File: src/rtl/afu_mmio_csr_responder.sv
// AFU MMIO responder: decodes host CSR writes/reads and answers reads with their tid.
// Latency: a write updates its CSR at the end of the request cycle. A read response appears 2 cycles after the request when the FIFO is empty.
// Backpressure: writes are never stalled. Reads queue in a response FIFO, and a read whose response finds the FIFO full is dropped.

// Small first-word-fall-through FIFO used for the read responses.
// Latency: a pushed entry becomes visible at the output one cycle after the push.
// Backpressure: a push into a full FIFO with no pop is refused and flagged on ovf.
module afu_rsp_fifo #(
  parameter int W    = 73,
  parameter int LOG2 = 3
) (
  input  logic         clk,
  input  logic         rst,
  input  logic         in_vld,
  input  logic [W-1:0] in_dat,
  output logic         out_vld,
  input  logic         out_rdy,
  output logic [W-1:0] out_dat,
  output logic         ovf
);
  localparam logic [LOG2:0] DEPTH_C = (LOG2+1)'(1 << LOG2);

  logic [W-1:0]    mem_q [1 << LOG2];
  logic [LOG2-1:0] wr_ptr_q, rd_ptr_q;
  logic [LOG2:0]   cnt_q;
  logic            full, pop, push_ok;

  assign full    = (cnt_q == DEPTH_C);
  assign out_vld = (cnt_q != '0);
  assign pop     = out_vld & out_rdy;
  // A pop in the same cycle makes room, so a full FIFO can still take a push.
  assign push_ok = in_vld & (~full | pop);
  assign ovf     = in_vld & full & ~pop;
  assign out_dat = mem_q[rd_ptr_q];

  // Pointer and occupancy bookkeeping.
  always_ff @(posedge clk) begin
    if (rst) begin
      wr_ptr_q <= '0;
      rd_ptr_q <= '0;
      cnt_q    <= '0;
    end else begin
      if (push_ok) wr_ptr_q <= wr_ptr_q + 1'b1;
      if (pop)     rd_ptr_q <= rd_ptr_q + 1'b1;
      cnt_q <= cnt_q + (LOG2+1)'(push_ok) - (LOG2+1)'(pop);
    end
  end

  // Storage needs no reset because occupancy is what qualifies the data.
  always_ff @(posedge clk) begin
    if (push_ok) mem_q[wr_ptr_q] <= in_dat;
  end
endmodule

module afu_mmio_csr_responder #(
  parameter int          NUM_CSR        = 16,
  parameter logic [15:0] CSR_BASE_INDEX = 16'h0010,
  parameter logic [63:0] CSR0_RO_VALUE  = 64'h0,
  parameter int          RSP_FIFO_LOG2  = 3
) (
  input  logic                   clk,
  input  logic                   SoftReset,
  input  logic                   mmio_wr_valid,
  input  logic                   mmio_rd_valid,
  input  logic [27:0]            mmio_hdr,
  input  logic [63:0]            mmio_wrdata,
  output logic                   mmio_rsp_valid,
  output logic [8:0]             mmio_rsp_tid,
  output logic [63:0]            mmio_rsp_data,
  input  logic                   mmio_rsp_ready,
  output logic [NUM_CSR*64-1:0]  csr_q,
  output logic [NUM_CSR-1:0]     csr_wr_pulse,
  output logic                   err_overflow,
  output logic                   err_access
);
  localparam int KW = $clog2(NUM_CSR);

  // Header fields: {index, len, poison, tid}.
  logic [15:0] hdr_index;
  logic [1:0]  hdr_len;
  logic        hdr_poison;
  logic [8:0]  hdr_tid;
  assign hdr_index  = mmio_hdr[27:12];
  assign hdr_len    = mmio_hdr[11:10];
  assign hdr_poison = mmio_hdr[9];
  assign hdr_tid    = mmio_hdr[8:0];

  // Offset from CSR0 wraps at 16 bits, so indices below the base read as misses.
  logic [15:0]   off;
  logic          hit, half, bad, wr_ok, rd_take;
  logic [KW-1:0] k_sel;
  assign off     = hdr_index - CSR_BASE_INDEX;
  assign hit     = (off < 16'(2 * NUM_CSR));
  assign k_sel   = off[KW:1];
  assign half    = off[0];
  assign bad     = hdr_poison | hdr_len[1] | (hdr_len[0] & half);
  assign wr_ok   = mmio_wr_valid & ~bad & hit & (k_sel != '0);
  // When a write and a read arrive together, the write wins and the read is dropped.
  assign rd_take = mmio_rd_valid & ~mmio_wr_valid;

  logic [63:0] csr_arr [NUM_CSR];

  // CSR0 is a constant; every other CSR is a register updated by decoded writes.
  assign csr_arr[0]   = CSR0_RO_VALUE;
  assign csr_q[63:0]  = CSR0_RO_VALUE;
  for (genvar k = 1; k < NUM_CSR; k++) begin : g_csr
    logic [63:0] r_q, r_d;
    logic        wr_this;
    assign wr_this = wr_ok & (k_sel == KW'(k));

    // Merge a 64-bit write or the selected 32-bit half into the current value.
    always_comb begin
      r_d = r_q;
      if (wr_this) begin
        if (hdr_len[0])  r_d = mmio_wrdata;
        else if (half)   r_d[63:32] = mmio_wrdata[31:0];
        else             r_d[31:0]  = mmio_wrdata[31:0];
      end
    end

    // Hold the CSR value.
    always_ff @(posedge clk) begin
      if (SoftReset) r_q <= '0;
      else           r_q <= r_d;
    end

    assign csr_arr[k]         = r_q;
    assign csr_q[64*k +: 64]  = r_q;
  end

  // Read data as of the request cycle.
  logic [63:0] csr_rd, rd_dat;
  assign csr_rd = csr_arr[k_sel];
  always_comb begin
    rd_dat = '0;
    if (bad)             rd_dat = '1;
    else if (!hit)       rd_dat = '0;
    else if (hdr_len[0]) rd_dat = csr_rd;
    else if (half)       rd_dat = {32'h0, csr_rd[63:32]};
    else                 rd_dat = {32'h0, csr_rd[31:0]};
  end

  logic [NUM_CSR-1:0] pulse_q, pulse_d;
  // One-hot pulse marking the CSR written in the previous cycle.
  always_comb begin
    pulse_d = '0;
    if (wr_ok) pulse_d[k_sel] = 1'b1;
  end

  logic        s1_vld_q;
  logic [8:0]  s1_tid_q;
  logic [63:0] s1_dat_q;
  logic        fifo_vld, fifo_ovf;
  logic [72:0] fifo_dat;
  logic        err_ov_q, err_ov_d, err_acc_q, err_acc_d;

  assign err_ov_d  = err_ov_q | fifo_ovf;
  assign err_acc_d = err_acc_q | ((mmio_wr_valid | mmio_rd_valid) & bad)
                   | (mmio_wr_valid & mmio_rd_valid);

  // First read stage captures the response. A reset also discards any read in flight.
  always_ff @(posedge clk) begin
    if (SoftReset) begin
      s1_vld_q  <= 1'b0;
      s1_tid_q  <= '0;
      s1_dat_q  <= '0;
      pulse_q   <= '0;
      err_ov_q  <= 1'b0;
      err_acc_q <= 1'b0;
    end else begin
      s1_vld_q  <= rd_take;
      if (rd_take) begin
        s1_tid_q <= hdr_tid;
        s1_dat_q <= rd_dat;
      end
      pulse_q   <= pulse_d;
      err_ov_q  <= err_ov_d;
      err_acc_q <= err_acc_d;
    end
  end

  // Second stage: the captured response is pushed into the FIFO.
  afu_rsp_fifo #(.W(73), .LOG2(RSP_FIFO_LOG2)) u_rsp_fifo (
    .clk     (clk),
    .rst     (SoftReset),
    .in_vld  (s1_vld_q),
    .in_dat  ({s1_tid_q, s1_dat_q}),
    .out_vld (fifo_vld),
    .out_rdy (mmio_rsp_ready),
    .out_dat (fifo_dat),
    .ovf     (fifo_ovf)
  );

  // Response fields read as zero while no response is valid.
  assign mmio_rsp_valid = fifo_vld;
  assign mmio_rsp_tid   = fifo_vld ? fifo_dat[72:64] : 9'h0;
  assign mmio_rsp_data  = fifo_vld ? fifo_dat[63:0]  : 64'h0;
  assign csr_wr_pulse   = pulse_q;
  assign err_overflow   = err_ov_q;
  assign err_access     = err_acc_q;
endmodule

File: config.mk
export PLATFORM = ihp-sg13g2
export DESIGN_NAME = afu_mmio_csr_responder
export DESIGN_NICKNAME = d
export VERILOG_FILES = /design/src/rtl/afu_mmio_csr_responder.sv
export SDC_FILE = /design/constraint.sdc
export NUM_CORES = 2
export LEC_CHECK = 0
export ABC_AREA = 0
export BUFFER_PORTS_ARGS = -buffer_cell sg13g2_buf_2
export CORE_ASPECT_RATIO = 0.5
export CORE_UTILIZATION = 63
export DETAILED_ROUTE_END_ITERATION = 8
export GPL_ROUTABILITY_DRIVEN = 0
export HOLD_SLACK_MARGIN = 0.12
export PLACE_DENSITY = 0.95
export SYNTH_ARGS = -nofsm -noshare
export SYNTH_HDL_FRONTEND = slang
export SYNTH_SLANG_ARGS = --single-unit
File: constraint.sdc
create_clock -name clk -period 3 [get_ports clk]
set_input_delay 0.6 -clock clk [delete_from_list [all_inputs] [get_ports clk]]
set_output_delay 0.6 -clock clk [all_outputs]
set_load 0.005 [all_outputs]
Word-level counts from Yosys, hierarchy flattened
Memory sizes are Yosys's and may differ from the RTL's. A register that Yosys moved wholly into a read port is not among the register bits.
Cells that the tools add are included.
- output and inout port bits: 1116
- RAM bits: 584
- memories: 1
- register bits after elaboration: 1062
- logic and storage cells: 158
- memories (name ; words ; bits a word ; rd ports ; clocked after Yosys merged registers in ; write ports ; line ; RTL):
    u_rsp_fifo.mem_q ; 8 ; 73 ; 1 ; 1 ; 1 ; 23 ; logic [W-1:0] mem_q [1 << LOG2];
- bitwise logic cells: 39
- $add $sub $neg: 5
- reduce and logical (&&, ||, !) cells: 35
- order comparisons: 4
- mux-type cells: 18
- equal/unequal tests: 17
- operators with widths (operator ; count):
    64-bit two-way mux ; 7
    64-bit binary-select mux with 4-bit select ; 1
    32-bit two-way mux ; 3
    2-bit AND reduction ; 30
    4-bit equality test (second input constant) ; 9
    1-bit bitwise AND ; 26
    4-bit by 3-bit equality test with 1-bit output (second input constant) ; 4
    16-bit by 6-bit less-than comparator with 1-bit output (second input constant) ; 1
    16-bit by 5-bit subtractor with 16-bit output (second input constant) ; 1
    9-bit two-way mux ; 1
    4-bit by 2-bit equality test with 1-bit output (second input constant) ; 2
    4-bit nonzero test ; 2
    1-bit OR ; 7
    3-bit by 1-bit adder with 3-bit output (second input constant) ; 2
    3-bit two-way mux ; 2
    5-bit greater-or-equal comparator (second input constant) ; 1
    4-bit by 5-bit less-than comparator with 1-bit output (second input constant) ; 1
    1-bit inverter ; 5
    4-bit inverter with 5-bit output ; 1
    4-bit by 1-bit adder with 4-bit output ; 1
    1-bit demux with 4-bit select ; 1
    4-bit by 1-bit equality test with 1-bit output (second input constant) ; 1
    4-bit by 1-bit greater-or-equal comparator with 1-bit output (second input constant) ; 1
    4-bit by 1-bit subtractor with 4-bit output ; 1
    other kinds (5) ; 7

Longest topological paths before layout
- depth after elaboration: 9
- mapped depth: 11

Cells and area by module
Synthesis repeated with hierarchy kept, for this count alone.
- cell total of the unflattened synthesis: 7441
- area, all modules: 153027.3 µm²
- by module, submodules not included (module ; area an instance (µm²) ; times used ; seq. area each (µm²) ; cells each):
    afu_mmio_csr_responder ; 102142.4 ; 1 ; 51536.2 ; 5772
    afu_rsp_fifo ; 50884.8 ; 1 ; 29246.3 ; 1669

Least setup slack after synthesis
No wires, ideal clock.
- kind: input-to-reg
- start: input port mmio_hdr[16]
- end: register g_csr[5].r_q[34]
- setup slack: 1.217 ns
- stages: 11
- data arrival time: 1.655 ns
- setup time: 0.128 ns
- data required time: 2.872 ns
- cell sequence: buf_16 -> xor2_1 -> nand4_1 -> buf_4 -> buf_16 -> buf_16 -> nor4_2 -> buf_8 -> buf_16 -> nand2_2 -> a21oi_2
- longest elaborated chain between the ends: 6
- elaborated cells between the ends (all ways): 8
- those cells by class: add/sub (1); order compare (1); eq/ne (1); bitwise (3); reduce/logical (2)
- RTL lines (element ; line ; RTL):
    start: declaration ; 65 ; input logic [27:0] mmio_hdr,
    16-bit by 5-bit subtractor with 16-bit output (*) ; 92 ; assign off = hdr_index - CSR_BASE_INDEX;
    16-bit by 6-bit less-than comparator with 1-bit output ; 93 ; assign hit = (off < 16'(2 * NUM_CSR));
    1-bit bitwise AND (2 in series) ; 97 ; assign wr_ok = mmio_wr_valid & ~bad & hit & (k_sel != '0);
    1-bit bitwise AND (*) ; 109 ; assign wr_this = wr_ok & (k_sel == KW'(k));
    2-bit AND reduction (no line) (*) ; - ;
    end signal: assignment ; 124 ; else r_q <= r_d;
    end: declaration ; 107 ; logic [63:0] r_q, r_d;
Mark *: on every way between the ends. The rest lies on a longest branch, timed or not.
A chain may end at the register's enable or synchronous reset.

Final worst setup path
- start: input port mmio_hdr[16]
- end: register g_csr[10].r_q[55]
- longest elaborated chain between the ends: 6
- elaborated cells between the ends (all ways): 8
- those cells by class: add/sub (1); order compare (1); eq/ne (1); bitwise (3); reduce/logical (2)
- RTL lines (element ; line):
    16-bit by 5-bit subtractor with 16-bit output (*) ; 92
    16-bit by 6-bit less-than comparator with 1-bit output ; 93
    1-bit bitwise AND (2 in series) ; 97
    1-bit bitwise AND (*) ; 109
    2-bit AND reduction (no line) (*) ; -
    end signal: assignment ; 124
    end: declaration ; 107
Marks and branches as above.

==> summary.txt <==
Placement
  • Placement-stage cell area: approximately 170000 sq um
  • Final HPWL DP: 390 mm
  • IO Port Bufs: 1148

Yosys
  • Ys flop type: dfrbpq_1
  • Synthesized flop and latch total: 1649
  • Ys Warns: 1
  • Cells after Synth: 7516
  • Synth cell types: 37
  • Syn Area/Cell: ~20 sq um
  • Seq/Total Area, Yosys: between 50% and 60%
  • Syn Std Cell Area: 154000 sq um

Critical path
  • Critical path class: in -> reg
  • Cell chain of the critical path: buf_2 > xor2_1 > nand4_1 > buf_4 > buf_4 > buf_1 > nor4_2 > buf_2 > buf_1 > buf_1 > nand2_1 > a21oi_1
  • Critical Path End Type: flip-flop
  • Worst path max stage delay: slightly above 600 ps
  • Slowest stage cell, crit path: nand4_1
  • CP max FO: 8
  • Startpoint types: input pin
  • CP Data Arrival Time: 3280 ps
  • Worst path required time: around 3300 ps
  • Crit-path most repeated cell: buf_1

Clocking
  • Clk slew on worst S/H paths: ~30 ps
  • CTS tree: built
  • CTS Hold Bufs: 0
  • Htree depth: 5
  • Sink Count: around 1600
  • Post_cts resized: 0
  • CTS buffer count: 256
  • Largest buffer count on any clock path: 4
  • Root Buffer: buf_16
  • Post-CTS Setup Inserts: 0
  • Clock latency on the worst-skew pair: about 460 ps

Pwr
  • Power Total: ~53 mW
  • P_leak: 5110 nW
  • Peak VDD IR: between 10 and 15 mV
  • Power Density: approximately 290 nW/um^2

STA
  • Max-slew violations: 0
  • Clock Skew: around 19 ps
  • Pins over their fanout limit: 4
  • Slew of the pin with the lowest slew margin: roughly 690 ps
  • Max Clock Freq: around 0.34 GHz
  • Final min period: between 2000 and 3000 ps
  • Final setup viols: 0
  • Hold Vio Cnt, Final: 0
  • Unrepaired setup endpoints after global routing: false
  • Relative slew slack: between 70% and 80%
  • Period utilisation layout: 98.7%

Run status
  • Status: complete, but fails checks
  • Failing checks: max-fanout violations

Finish
  • Final Util: between 70 and 80%
  • P&R area growth vs syn: 20.9%
  • Share of cells above drive strength 1: 19.5%
  • Nets: 10900
  • Commonest non-fill, non-tap cell in the layout: nand2_1
  • Commonest non-fill, non-tap cells in the layout: nand2_1 (1697), dfrbpq_1 (1649), tiehi (1649)
  • Finished Cell Area: approximately 190000 sq um

Route
  • Vias per Instance: a little over 7
  • Iteration count of the initial detailed-routing pass: 5
  • Vias: a little under 80000
  • Antenna Nets Post-Route: 0
  • Metal2 wire length: between 200 and 250 mm
  • Drt wl/cell: roughly 49 um
  • Metal3 wire length: about 210 mm
  • DR DRC count: 0
  • DR WL Metal4: a little over 90 mm
  • Total Wirelength: 527 mm
  • DRC marker count from the first detailed-route iteration: roughly 10000

Die
  • Rows: about 90
  • Tap Count: 0
  • Ports: 1213
  • Chip height: just under 400 um
  • Die W: about 730 um
  • DIE AREA: 282000 sq um
  • Initial Utilization: approximately 63%
  • CORE AREA: 243000 sq um

GRT
  • First-pass GRT wire length: ~720 mm
  • Largest net degree at the start of global routing: 17
  • Remaining Overflow, GRT: 0
  • Vias in the first global route: approximately 74000
  • Antenna violations before repair: 5
  • Total GRT Usage: 23.0%

Hold path
  • Worst Hold Class: reg -> reg

Job
  • Max-cap violations: 0
[through the flow]
stage / hold WS [ps] / setup WS (ps) / instances / setup TNS [ps]
finish: 310 / 37.7 / 10800 / 0
global route: 220 / 4.35 / 10800 / 0
CTS: 224 / 132 / 10800 / 0
detailed placement: 290 / -183 / 10600 / -15250
global placement: 286 / -106 / 10600 / -9120
floorplan: 269 / 1220 / 9228 / 0
[flip-flops by register name, summed over array words and instances, names as in the netlist, named ones only]
signal	flops
g_csr.r_q	960
u_rsp_fifo.mem_q	584
s1_dat_q	64
csr_wr_pulse	16
s1_tid_q	9
u_rsp_fifo.cnt_q	4
u_rsp_fifo.rd_ptr_q	3
u_rsp_fifo.wr_ptr_q	3
err_access	1
err_overflow	1
s1_vld_q	1
[path summary, 6_finish.rpt]
kind                                           from                      to  slack (ps)  cells past startpoint
worst min-delay path                    s1_tid_q[0]             s1_tid_q[0]         310                      2
worst max-delay path                   mmio_hdr[16]       g_csr[10].r_q[55]          40                     12
worst max register to register  u_rsp_fifo.cnt_q[0]  u_rsp_fifo.mem_q[4][5]         590                      8
worst min register to register          s1_tid_q[0]             s1_tid_q[0]         310                      2
[worst max-delay path: cells and delay by family]
kind                   cells  cell delay, ps
buffers and inverters      7            1320
AND/OR/NAND/NOR            3             990
XOR/XNOR                   1             240
AO/OA/AOI/OAI              1             100
[layout make-up]
class                   instances  area [sq um]
tie cells                    1714         12400
multi-input cells            4862         60900
inverters                      61           332
clock buffers                 272         12300
clock inverters                 1          5.44
flip-flops and latches       1649         80800
diodes                          6          32.7
fillers                      8158         56800
repair buffers               2273         19300
[report_power, final]
part	internal [mW]	switching, mW
registers	30.2	0.165
logic	0.890	1.66
clock network	13.2	7.31
[logic make-up after synthesis]
group                     synth area share, %
AOI/OAI and AO/OA                        8.35
xor gates and xnor gates               0.0849
buffers and inverters                    7.91
DFF                                      52.5
muxes                                    17.8
other                                 0.00943
and+or+nand+nor                          13.3
[routing by layer]
metal | global-route usage (%) | vias to the layer above | share of wire (%)
Metal5 | 1.15 | - | 2.1
Metal4 | 9.30 | 608 | 17
Metal3 | 33.6 | 8256 | 40
Metal2 | 50.2 | 36900 | 41
Metal1 | - | 32300 | -
[cell usage after synthesis, drive strengths merged (16+ instances only)]
library cell / n / share of area, %
nand4: 41 / 0.29
a22oi: 46 / 0.32
or2: 17 / 0.10
nand2: 1939 / 9.7
inv: 61 / 0.22
a21oi: 1044 / 7.0
mux4: 333 / 8.2
mux2: 813 / 9.6
nor2: 71 / 0.34
nand3: 50 / 0.29
dfrbpq: 1649 / 53
nor2b: 108 / 0.64
nand2b: 82 / 0.48
nand3b: 16 / 0.13
buf: 942 / 7.7
and2: 27 / 0.16
o21ai: 68 / 0.40
nor3: 44 / 0.26
a221oi: 43 / 0.41
nor4: 52 / 0.59
a21o: 26 / 0.21
Note: power is estimated with default switching activity, not from simulation.
